<file path="config.mk">
export PLATFORM = ihp-sg13g2
export DESIGN_NAME = pipeline_hazard_ctrl
export DESIGN_NICKNAME = d
export VERILOG_FILES = /design/src/rtl/pipe_ctrl_pkg.sv /design/src/rtl/pipeline_hazard_ctrl_hazard_detect.sv /design/src/rtl/pipeline_hazard_ctrl.sv
export SDC_FILE = /design/constraint.sdc
export NUM_CORES = 1
export LEC_CHECK = 0
export ABC_CLOCK_PERIOD_IN_PS = 1900
export BUFFER_PORTS_ARGS = -buffer_cell sg13g2_buf_2
export CORE_MARGIN = 30
export CORE_UTILIZATION = 40
export DETAILED_ROUTE_END_ITERATION = 8
export PLACE_DENSITY = 0.76
export SETUP_SLACK_MARGIN = 0.15
export SYNTH_ARGS = -nofsm -noshare
export SYNTH_HDL_FRONTEND = slang
export SYNTH_SLANG_ARGS = --single-unit
</file>
<file path="constraint.sdc">
create_clock -name clk -period 1.9 [get_ports clk]
set_clock_uncertainty 0.15 [all_clocks]
set_input_delay 0 -clock clk [delete_from_list [all_inputs] [get_ports clk]]
set_output_delay 0 -clock clk [all_outputs]
set_load 0.02 [all_outputs]
</file>
<file path="src/rtl/pipe_ctrl_pkg.sv">
// pipe_ctrl_pkg: opcodes, controller states and flag-setting decode shared by the hazard controller
package pipe_ctrl_pkg;
   localparam logic [3:0] ADD = 4'h0, SUB = 4'h1, XOR = 4'h2, SLL = 4'h3, SRA = 4'h4, ROR = 4'h5;
   localparam logic [3:0] LW = 4'h8, SW = 4'h9, B = 4'hC, BR = 4'hD, HLT = 4'hF;
   typedef enum logic [1:0] {RUN, STALL, DRAIN, HALTED} state_t;
   function automatic logic sets_flags(input logic [3:0] op);
      return op inside {ADD, SUB, XOR, SLL, SRA, ROR};
   endfunction
endpackage

</file>
<file path="src/rtl/pipeline_hazard_ctrl_hazard_detect.sv">
// hazard_detect: stall cycles needed by the decode instruction (0..2)
// FLAG_STALL_EN adds a one-cycle stall for conditional branches behind a flag-setting EX op.
module hazard_detect
   import pipe_ctrl_pkg::*;
(
   input  logic       id_valid,
   input  logic [3:0] id_opcode,
   input  logic [2:0] id_cond,
   input  logic [3:0] id_rs,
   input  logic [3:0] id_rt,
   input  logic [3:0] ex_opcode,
   input  logic       ex_write_reg,
   input  logic [3:0] ex_rd,
   input  logic       mem_write_reg,
   input  logic [3:0] mem_rd,
   output logic [1:0] need
);
   logic br, ex_hit, mem_hit, lw_hit, flag_hit;
`ifdef FLAG_STALL_EN
   assign flag_hit = (br || id_opcode == B) && id_cond != 3'b111 && sets_flags(ex_opcode);
`else
   logic unused_cond;
   assign unused_cond = ^id_cond;
   assign flag_hit = 1'b0;
`endif
   always_comb begin
      br = id_opcode == BR;
      ex_hit = br && ex_write_reg && ex_rd != 4'd0 && ex_rd == id_rs;
      mem_hit = br && mem_write_reg && mem_rd != 4'd0 && mem_rd == id_rs;
      lw_hit = ex_opcode == LW && ex_rd != 4'd0 && (ex_rd == id_rs || ex_rd == id_rt) && !br && id_opcode != B;
      need = !id_valid ? 2'd0 : ex_hit ? 2'd2 : (mem_hit || lw_hit || flag_hit) ? 2'd1 : 2'd0;
   end
endmodule

</file>
<file path="src/rtl/pipeline_hazard_ctrl.sv">
// pipeline_hazard_ctrl: stall/flush/halt-drain FSM for the five-stage pipeline
// Optional FLAG_STALL_EN (see hazard_detect) stalls conditional branches on in-flight flags.
module pipeline_hazard_ctrl
   import pipe_ctrl_pkg::*;
#(
   parameter int DRAIN_CYCLES = 3,
   parameter int CNT_W = 16
) (
   input  logic             clk,
   input  logic             rst,
   input  logic             id_valid,
   input  logic [3:0]       id_opcode,
   input  logic [2:0]       id_cond,
   input  logic [3:0]       id_rs,
   input  logic [3:0]       id_rt,
   input  logic [3:0]       ex_opcode,
   input  logic             ex_write_reg,
   input  logic [3:0]       ex_rd,
   input  logic             mem_write_reg,
   input  logic [3:0]       mem_rd,
   input  logic             branch_taken,
   output logic             pc_we,
   output logic             ifid_we,
   output logic             ifid_flush,
   output logic             idex_bubble,
   output logic             halted,
   output logic [CNT_W-1:0] stall_count
);
   state_t state, state_n;
   logic [1:0] cnt, cnt_n, need;
   logic hold, hlt_go;
   hazard_detect u_hd (
      .id_valid(id_valid), .id_opcode(id_opcode), .id_cond(id_cond), .id_rs(id_rs), .id_rt(id_rt),
      .ex_opcode(ex_opcode), .ex_write_reg(ex_write_reg), .ex_rd(ex_rd),
      .mem_write_reg(mem_write_reg), .mem_rd(mem_rd), .need(need)
   );
   always_ff @(posedge clk or posedge rst) begin
      if (rst) begin
         state <= RUN;
         cnt <= 2'd0;
         stall_count <= '0;
      end else begin
         state <= state_n;
         cnt <= cnt_n;
         if (idex_bubble && (state == RUN || state == STALL) && stall_count != '1)
            stall_count <= stall_count + CNT_W'(1);
      end
   end
   always_comb begin
      state_n = state;
      cnt_n = cnt;
      case (state)
         RUN: begin
            if (need == 2'd2) begin
               state_n = STALL;
               cnt_n = 2'd1;
            end else if (hlt_go) begin
               state_n = DRAIN;
               cnt_n = 2'(DRAIN_CYCLES - 1);
            end
         end
         STALL: begin
            cnt_n = cnt - 2'd1;
            state_n = cnt == 2'd1 ? RUN : STALL;
         end
         DRAIN: begin
            cnt_n = cnt == 2'd0 ? 2'd0 : cnt - 2'd1;
            state_n = cnt == 2'd0 ? HALTED : DRAIN;
         end
         default: ;
      endcase
   end
   // branch_taken only matters in RUN with no hazard; a stall always wins
   always_comb begin
      hold = state != RUN || need != 2'd0;
      hlt_go = !hold && !branch_taken && id_valid && id_opcode == HLT;
      pc_we = !hold && !hlt_go;
      ifid_we = !hold;
      ifid_flush = (!hold && branch_taken) || hlt_go;
      idex_bubble = hold;
      halted = state == HALTED;
   end
endmodule

</file>
==> metrics.md, run 1 <==
| Metric | Value |
|---|---|
| F_max | `642 MHz` |
| Global routing usage on Metal3 | `7.26%` |
| CTS root buf | `buf_4` |
| Endpoints failing hold | `0` |
| Final worst-path cycle share | `82.0%` |
| Type of origin of the critical path | `register` |
| Gr ovfl total | `0` |
| Worst min-delay path class | `in2reg` |
| WL per Instance | `24.5 um` |
| Net Count, Synth | `183` |
| Status | `complete, no violations` |
| Final Util | `50.6%` |
| Commonest non-fill, non-tap cell in the layout | `buf_2` |
| R2R cell count | `7` |
| Net Switching | `109 uW` |
| Crit path required time | `1.82 ns` |
| Core Region | `0.00588 mm^2` |
| Routed WL | `5.20 mm` |
| Die ar. | `0.0191 mm^2` |
| Fin nets | `247` |
| Leak | `191 nW` |
| Crit path max fanout | `6` |
| Worst slew pin tran | `0.288 ns` |
| Hold Buf Count CTS | `3` |
| Initial Util | `41.5%` |
| Worst EP arrival | `1.48 ns` |
| Mapped Area | `0.00244 mm^2` |
| Initial DRC Count | `69` |
| Antenna Nets Post-Route | `0` |
| CTS tree | `built` |
| Comb power frac | `7.3%` |
| Sequential share of power | `69.5%` |
| Via Count | `1226` |
| Port bufs | `50` |
| Residual DRC | `0` |
| Share of cells above drive strength 1 | `30.2%` |
| Tmin final | `1.56 ns` |
| RePlAce Congestion | `0.577` |
| CTS resizes | `0` |
| Sink Count | `20` |
| Net Sw Frac | `14.1%` |
| N_diodes | `0` |
| Area growth syn-to-layout | `22.0%` |
| Crit end category | `register` |
| Clock Tree Buf Depth | `2` |
| Final setup fails | `0` |
| Chip Width | `138 um` |
| Total track usage | `3.59%` |
| Metal2 Track Usage GR | `7.03%` |
| Routed vias/inst | `5.78` |
| Internal power | `665 uW` |
| Num tapcells | `0` |
| Reg2reg end | `stall_count[14]$_DFFE_PP0P_` |
| RSZ-0062 raised after global routing | `no` |
| #FFs+latches synth | `20` |
| Worst R2R Start | `stall_count[3]$_DFFE_PP0P_` |
| Worst slew margin | `88.5%` |
| Cell Rows | `20` |
| Final TNS setup | `0 ns` |
| GR Layer Usage Metal4 | `0%` |
| Crit Path Category | `reg2reg` |
| Clock power share | `23.3%` |
| Most Crowded Layer GR | `Metal3` |
| Hold_sp | `id_opcode[1]` |
| Commonest non-fill, non-tap cells in the layout | `buf_2, dfrbpq_1, xnor2_1` |
| Vias in the first global route | `1237` |
| CTS clk-pin slew, worst paths | `0.04 ns` |
| Max Cap Violations | `0` |
| Largest net degree at the start of global routing | `9` |
| YS warnings | `1` |
| Pwr dens | `260 mW/mm^2` |
| Part of the Yosys area used for sequential elements | `40.2%` |
| Die Ht | `138 um` |
| Fin. max-slew vios | `0` |
| Peak supply drop | `0.000919 V` |
| Postcts setup bufs | `0` |
| DP HPWL | `4.41 mm` |
| Initial antenna violation count | `0` |
| H-tree Lvls | `2` |
| Worst hold endpoint | `state[1]$_DFFE_PP0P_` |
| DR pass1 iterations | `4` |
| Flop2flop setup slack | `0.34 ns` |
| Max-fanout violation count | `0` |
| Worst Hold Depth | `5` |
| Worst-Skew Late Latency | `0.18 ns` |
| First-pass GRT wire length | `7.74 mm` |
| Library cells used by synthesis | `31` |
| Mean Syn Cell Area | `16.2 um^2` |
| Num CTS Buffers | `5` |
| Ports | `54` |
| Post-synthesis cell count | `150` |
sequential cells by signal, summed over array words and instances, names as in the netlist:
register,count
state,2
stall_count,16
cnt,2
kinds of logic after synthesis:
group	synth area share, %
mux	1.49
buf+inv	7.37
compound gates	5.73
simple gates	29.7
xor+xnor	15.5
flops	40.2
per-stage QoR:
stage / hold slack [ns] / instances / total power [mW] / cell area [um^2] / setup WS, ns
finish: 0.0606 / 212 / 0.774 / 2970 / 0.343
global route: 0.0900 / 212 / 0.796 / 2970 / 0.261
CTS: 0.0601 / 212 / 0.779 / 2970 / 0.348
detailed placement: 0.112 / 204 / 0.597 / 2850 / 0.336
global placement: 0.104 / 204 / 0.595 / 2850 / 0.342
floorplan: -0.0242 / 150 / 0.567 / 2440 / 0.417
worst max path at each step:
stage                               startpoint                     endpoint  cells past startpoint
finish              stall_count[3]$_DFFE_PP0P_  stall_count[14]$_DFFE_PP0P_                      7
global route        stall_count[3]$_DFFE_PP0P_  stall_count[14]$_DFFE_PP0P_                      7
CTS                 stall_count[3]$_DFFE_PP0P_  stall_count[14]$_DFFE_PP0P_                      7
detailed placement                    ex_rd[0]   stall_count[4]$_DFFE_PP0P_                      9
global placement                      ex_rd[0]   stall_count[7]$_DFFE_PP0P_                      9
floorplan           stall_count[3]$_DFFE_PP0P_   stall_count[7]$_DFFE_PP0P_                      7
area by class of cell:
class                   count  area [um^2]
multi-input cells         112         1280
clock buffers               5         72.6
repair buffers             62          570
fillers                   365         2910
flip-flops and latches     20          980
inverters                  13         72.6
cell usage after synthesis:
library cell / n / area, um^2
inv_1: 12 / 65.3
buf_2: 1 / 9.07
xnor2_1: 17 / 247
mux2_1: 2 / 36.3
nand2_1: 11 / 79.8
and3_1: 3 / 38.1
nor2_1: 11 / 79.8
a221oi_1: 3 / 43.5
buf_16: 1 / 45.4
or4_2: 1 / 16.3
nor2b_1: 1 / 9.07
nor3_2: 1 / 16.3
nand3_1: 4 / 36.3
a21o_1: 1 / 12.7
nor4_2: 4 / 87.1
nor4_1: 8 / 87.1
xor2_1: 9 / 131
or2_2: 1 / 10.9
and2_1: 3 / 27.2
a22oi_1: 1 / 10.8
nor3_1: 10 / 90.7
inv_2: 1 / 7.26
o21ai_1: 6 / 54.4
dfrbpq_1: 20 / 980
nand3b_1: 1 / 12.7
and4_1: 2 / 29.0
buf_4: 2 / 29.0
buf_8: 1 / 23.6
a21oi_1: 2 / 18.1
nand2b_1: 3 / 27.2
nand4_1: 7 / 76.2
critical path: stages (launching register included):
cell and delay [ns]:
dfrbpq_1 0.22, and4_1 0.19, nand4_1 0.20, buf_1 0.17
nor2_1 0.10, nand2_1 0.11, nor3_1 0.12, mux2_1 0.18
routing by layer:
layer,routed length [um],share of wire [%],vias up
Metal5,0,0,-
Metal3,2840,55,9
Metal4,31,0.60,0
Metal1,-,-,664
Metal2,2330,45,553
power groups by stage:
stage               clock (mW)  sequential, mW  combinational (mW)
global route             0.198           0.537              0.0606
global placement             0           0.543              0.0519
CTS                      0.186           0.537              0.0559
finish                   0.180           0.538              0.0563
floorplan                    0           0.543              0.0232
detailed placement           0           0.543              0.0531
No activity file was read; power rests on OpenSTA's default activity.
==> run 2: changes to the inputs <==
- ABC_CLOCK_PERIOD_IN_PS: 1900 -> 1500
- clock period: 1.9 -> 1.5 ns (I/O delays scaled with it)
==> run 2 against run 1 <==
Maximum frequency up 11%. Largest cell class unchanged. Largest power group unchanged. Setup slack worse by 0.24 ns. Critical path type unchanged. Hold slack worse by 0.052 ns.
==> metrics.md, run 2 (synthesis gave the netlist of run 1 again) <==
| Metric | Value |
|---|---|
| Status | `complete, no violations` |
| CTS tree | `built` |
| Leak | `179 nW` |
| CTS clk-pin slew, worst paths | `0.04 ns` |
| Worst slack at placement | `0.0532 ns` |
| Routed vias/inst | `5.48` |
| Max FFs per register | `16` |
| RSZ-0062 raised after global routing | `yes` |
| N_diodes | `0` |
| Share of cells above drive strength 1 | `34.2%` |
| RePlAce Congestion | `0.579` |
| Final worst-path cycle share | `93.2%` |
| Fin nets | `266` |
| Fillers | `347` |
| First-pass GRT wire length | `8.63 mm` |
| Final TNS setup | `0 ns` |
| H-tree Lvls | `2` |
| Crit end category | `register` |
| Worst Hold Depth | `5` |
| Top Registers | `stall_count: 16 flops, cnt: 2 flops, state: 2 flops` |
| Tmin final | `1.40 ns` |
| Worst slew margin | `88.0%` |
| Die Ht | `138 um` |
| Ports | `54` |
| Total track usage | `4.02%` |
| Wire length on Metal2 | `2.64 mm` |
| Crit path max fanout | `8` |
| Type of origin of the critical path | `register` |
| Initial DRC Count | `65` |
| F_max | `716 MHz` |
| Commonest non-fill, non-tap cell in the layout | `buf_2` |
| Chip Width | `138 um` |
| DR pass1 iterations | `4` |
| Top Layer Used | `Metal5` |
| Commonest non-fill, non-tap cells in the layout | `buf_2, buf_1, xnor2_1` |
| Routed WL | `5.72 mm` |
| Final setup fails | `0` |
| Placed inst area | `0.00295 mm^2` |
| Routed length on Metal4 | `40 um` |
| Initial Util | `41.5%` |
| Residual DRC | `0` |
| Port bufs | `50` |
| Area growth syn-to-layout | `33.1%` |
| Worst-Skew Late Latency | `0.19 ns` |
| Pwr dens | `316 mW/mm^2` |
| Post-route cell area | `0.00324 mm^2` |
| R2R cell count | `7` |
| Clock Tree Buf Depth | `2` |
| Max-fanout violation count | `0` |
| Metal3 routed WL | `3.01 mm` |
| DP HPWL | `4.69 mm` |
| Via Count | `1282` |
| Sink Count | `20` |
| Crit path required time | `1.42 ns` |
| Worst slew pin tran | `0.302 ns` |
| Cell Rows | `20` |
| Endpoints failing hold | `0` |
| Fin. max-slew vios | `0` |
| Gr ovfl total | `0` |
| Die ar. | `0.0191 mm^2` |
| Hold slack | `0.00826 ns` |
| Vias in the first global route | `1346` |
| Core Region | `0.00588 mm^2` |
| Antenna Nets Post-Route | `0` |
| CTS root buf | `buf_4` |
| Biggest register | `stall_count` |
| WL per Instance | `24.4 um` |
| Initial antenna violation count | `0` |
| Peak supply drop | `0.00381 V` |
| Max Cap Violations | `0` |
| Largest net degree at the start of global routing | `9` |
| Setup ws final | `0.103 ns` |
| Num CTS Buffers | `5` |
| Worst EP arrival | `1.31 ns` |
| Num tapcells | `0` |
| Crit Path Category | `reg2reg` |
| Worst min-delay path class | `in2reg` |
-- run 2: cell types whose count changed in the layout (fill, tap and decap cells not counted), moves of 2 or more --
cell | previous run | this run
buf_1 | 8 | 24
nor4_2 | 4 | 6
dfrbpq_2 | 0 | 4
nor4_1 | 8 | 6
dfrbpq_1 | 20 | 16
dlygate4sd3_1 | 3 | 5
nor3_2 | 1 | 5
nor3_1 | 10 | 6
buf_2 | 51 | 53
-- run 2: what timing repair did --
| action | CTS | global route |
|---|---|---|
| endpoints found under the hold margin | 3 | 0 |
| hold buffers | 5 | 0 |
| setup buffers | 5 | 6 |
| pin swaps | 0 | 6 |
| setup endpoints to repair | 13 | 16 |
| resized for setup | 3 | 4 |
-- run 2: path summary, 6_finish.rpt --
path / startpoint / endpoint / slack [ns]
worst max-delay path: stall_count[3]$_DFFE_PP0P_ / stall_count[3]$_DFFE_PP0P_ / 0.10
worst min-delay path: id_valid / state[1]$_DFFE_PP0P_ / 0.008
worst max register to register: stall_count[3]$_DFFE_PP0P_ / stall_count[3]$_DFFE_PP0P_ / 0.10
worst min register to register: stall_count[7]$_DFFE_PP0P_ / stall_count[7]$_DFFE_PP0P_ / 0.15
max in group asynchronous: rst / stall_count[9]$_DFFE_PP0P_ / 0.66
min in group asynchronous: rst / stall_count[5]$_DFFE_PP0P_ / 0.27
-- run 2: worst max-delay path, stage by stage, from the launching register on --
cell      delay [ns]
dfrbpq_2        0.20
and4_1          0.17
nand4_1         0.12
buf_2           0.12
nor4_2          0.19
buf_4           0.19
nor4_2          0.05
xor2_1          0.09
-- run 2: layer usage --
layer,up-vias,global-route usage (%)
Metal2,559,8.37
Metal3,10,7.73
Metal4,2,0
Metal1,711,-
Metal5,-,0
-- run 2: metrics by stage --
stage                     util, %  cells  total power [mW]
after floorplan                 -    150             0.718
after global routing         55.2    234              1.06
after detailed placement     50.2    210             0.759
final                        55.2    234              1.02
after CTS                    54.1    228              1.03
after global placement       50.2    210             0.756
-- run 2: layout make-up --
type / count / area, um^2 / share of cell area [%]
Clock buffer: 8 / 94.3 / 2.91
Sequential cell: 20 / 987 / 30.4
Timing Repair Buffer: 81 / 753 / 23.2
Multi-Input combinational cell: 112 / 1340 / 41.2
Inverter: 13 / 72.6 / 2.24
-- run 2: power by group --
group	total, mW	internal (mW)	switching (mW)
clock network	0.265	0.145	0.120
registers	0.681	0.681	0
logic	0.0774	0.0438	0.0337
total	1.02	0.870	0.154
==> run 3: changes to the inputs <==
- PLACE_DENSITY: 0.76 -> 0.71
- RECOVER_POWER: unset -> 25
==> run 3 against run 2 <==
Clock power is 3% lower. Via count decreased by 3.2%. Largest power group unchanged. Sequential share of layout area grew 0.59 points.
==> metrics.md, run 3 (synthesis gave the netlist of run 1 again) <==
| Metric | Value |
|---|---|
| Max FFs per register | `16` |
| Port bufs | `50` |
| Fin. max-slew vios | `0` |
| Ports | `54` |
| Worst min-delay path class | `in2reg` |
| Vias in the first global route | `1315` |
| Chip Width | `138 um` |
| Hold slack | `0.0108 ns` |
| Leak | `184 nW` |
| Final worst-path cycle share | `89.7%` |
| Core Region | `0.00588 mm^2` |
| Wire length on Metal2 | `2.37 mm` |
| Max Cap Violations | `0` |
| Final setup fails | `0` |
| Crit path max fanout | `8` |
| Share of cells above drive strength 1 | `37.1%` |
| Endpoints failing hold | `0` |
| CP peak stage delay | `0.20 ns` |
| Die Ht | `138 um` |
| Crit end category | `register` |
| Flop2flop setup slack | `0.16 ns` |
| Initial antenna violation count | `0` |
| Type of origin of the critical path | `register` |
| Worst EP arrival | `1.25 ns` |
| Fin nets | `256` |
| Final TNS setup | `0 ns` |
| Slowest CP cell | `dfrbpq_2` |
| Tmin final | `1.34 ns` |
| Setup ws final | `0.155 ns` |
| Cell Rows | `20` |
| Status | `complete, no violations` |
| Crit Path Category | `reg2reg` |
| Die ar. | `0.0191 mm^2` |
| CTS root buf | `buf_4` |
| Commonest non-fill, non-tap cells in the layout | `buf_2, xnor2_1, dfrbpq_1` |
| Total track usage | `3.94%` |
| Routed length on Metal4 | `123 um` |
| Top Registers | `stall_count: 16 flops, cnt: 2 flops, state: 2 flops` |
| Routed vias/inst | `5.54` |
| Worst slew pin tran | `0.320 ns` |
| Peak supply drop | `0.00179 V` |
| H-tree Lvls | `2` |
| Num CTS Buffers | `5` |
| Initial DRC Count | `57` |
| DR pass1 iterations | `4` |
| RePlAce Congestion | `0.585` |
| Pwr dens | `318 mW/mm^2` |
| Initial Util | `41.5%` |
| N_diodes | `0` |
| Worst slack at placement | `0.0625 ns` |
| Biggest register | `stall_count` |
| Largest net degree at the start of global routing | `9` |
| Sink Count | `20` |
| Worst R2R Start | `stall_count[2]$_DFFE_PP0P_` |
| CP Cell Sequence | `and4_1 -> nand4_1 -> buf_2 -> nor4_2 -> buf_4 -> nor4_2 -> xor2_1` |
| WL per Instance | `24.6 um` |
| Worst-Skew Late Latency | `0.18 ns` |
| Num tapcells | `0` |
| Critical Path Source | `stall_count[2]$_DFFE_PP0P_` |
| Via Count | `1241` |
| Crit path required time | `1.41 ns` |
| Gr ovfl total | `0` |
| CTS clk-pin slew, worst paths | `0.04 ns` |
| RSZ-0062 raised after global routing | `yes` |
| First-pass GRT wire length | `8.28 mm` |
| F_max | `744 MHz` |
| Metal3 routed WL | `3.01 mm` |
| Residual DRC | `0` |
| Area growth syn-to-layout | `30.8%` |
| CTS tree | `built` |
| Crit path top cell by count | `nor4_2` |
| Worst slew margin | `87.3%` |
| Antenna Nets Post-Route | `0` |
| Commonest non-fill, non-tap cell in the layout | `buf_2` |
| Hold_sp | `id_opcode[1]` |
| DP HPWL | `4.59 mm` |
| Routed WL | `5.51 mm` |
| Clock Tree Buf Depth | `2` |
| Max-fanout violation count | `0` |
==> run 3: changes by cell type in the layout (fill, tap and decap cells not counted), sizes merged <==
cell	delta
buf	-9
dlygate4sd3	-1
==> run 3: stage by stage <==
stage | power (mW) | cell area, um^2 | std cells | util (%)
floorplan | 0.718 | 2470 | 150 | -
global placement | 0.756 | 2940 | 208 | 50.0
detailed placement | 0.757 | 2940 | 208 | 50.0
CTS | 1.02 | 3120 | 221 | 53.1
global route | 1.05 | 3190 | 224 | 54.2
finish | 1.01 | 3190 | 224 | 54.2
==> run 3: final timing paths <==
path	cells after the start	endpoint
setup / recovery	7	stall_count[4]$_DFFE_PP0P_
hold / removal	5	state[1]$_DFFE_PP0P_
setup reg to reg	7	stall_count[4]$_DFFE_PP0P_
hold reg to reg	1	stall_count[11]$_DFFE_PP0P_
max in group asynchronous	3	stall_count[11]$_DFFE_PP0P_
min in group asynchronous	2	stall_count[13]$_DFFE_PP0P_
==> run 3: metal layers <==
layer / global-route usage, % / vias up / share of wire (%)
Metal3: 7.93 / 25 / 55
Metal2: 7.73 / 529 / 43
Metal4: 0 / 0 / 2.2
Metal5: 0 / - / 0
Metal1: - / 687 / -
==> run 3: cell type report <==
cell class / count / area [um^2]
fill: 338 / 2690
sequential: 20 / 989
clock buffer: 8 / 94.3
multi-input combinational: 112 / 1350
timing repair buffer: 71 / 679
inverter: 13 / 74.4
==> run 3: worst max-delay path: cells and delay by family, from the launching register on <==
| kind | cells | cell delay [ns] |
|---|---|---|
| flops | 1 | 0.20 |
| simple gates | 4 | 0.47 |
| xor+xnor | 1 | 0.10 |
| buf+inv | 2 | 0.29 |
==> run 3: repair_timing <==
action                                  CTS  global route
hold endpoints to repair                  2             0
gates resized for setup                   2             7
pin swaps                                 1             4
setup buffers                             1             3
cloned                                    0             0
endpoints found under the setup margin   12            15
hold buffers                              4             0
==> run 3: power by group <==
part / internal [mW] / switching (mW) / total (mW)
clock: 0.145 / 0.112 / 0.257
combinational: 0.0419 / 0.0330 / 0.0750
sequential: 0.682 / 0 / 0.682
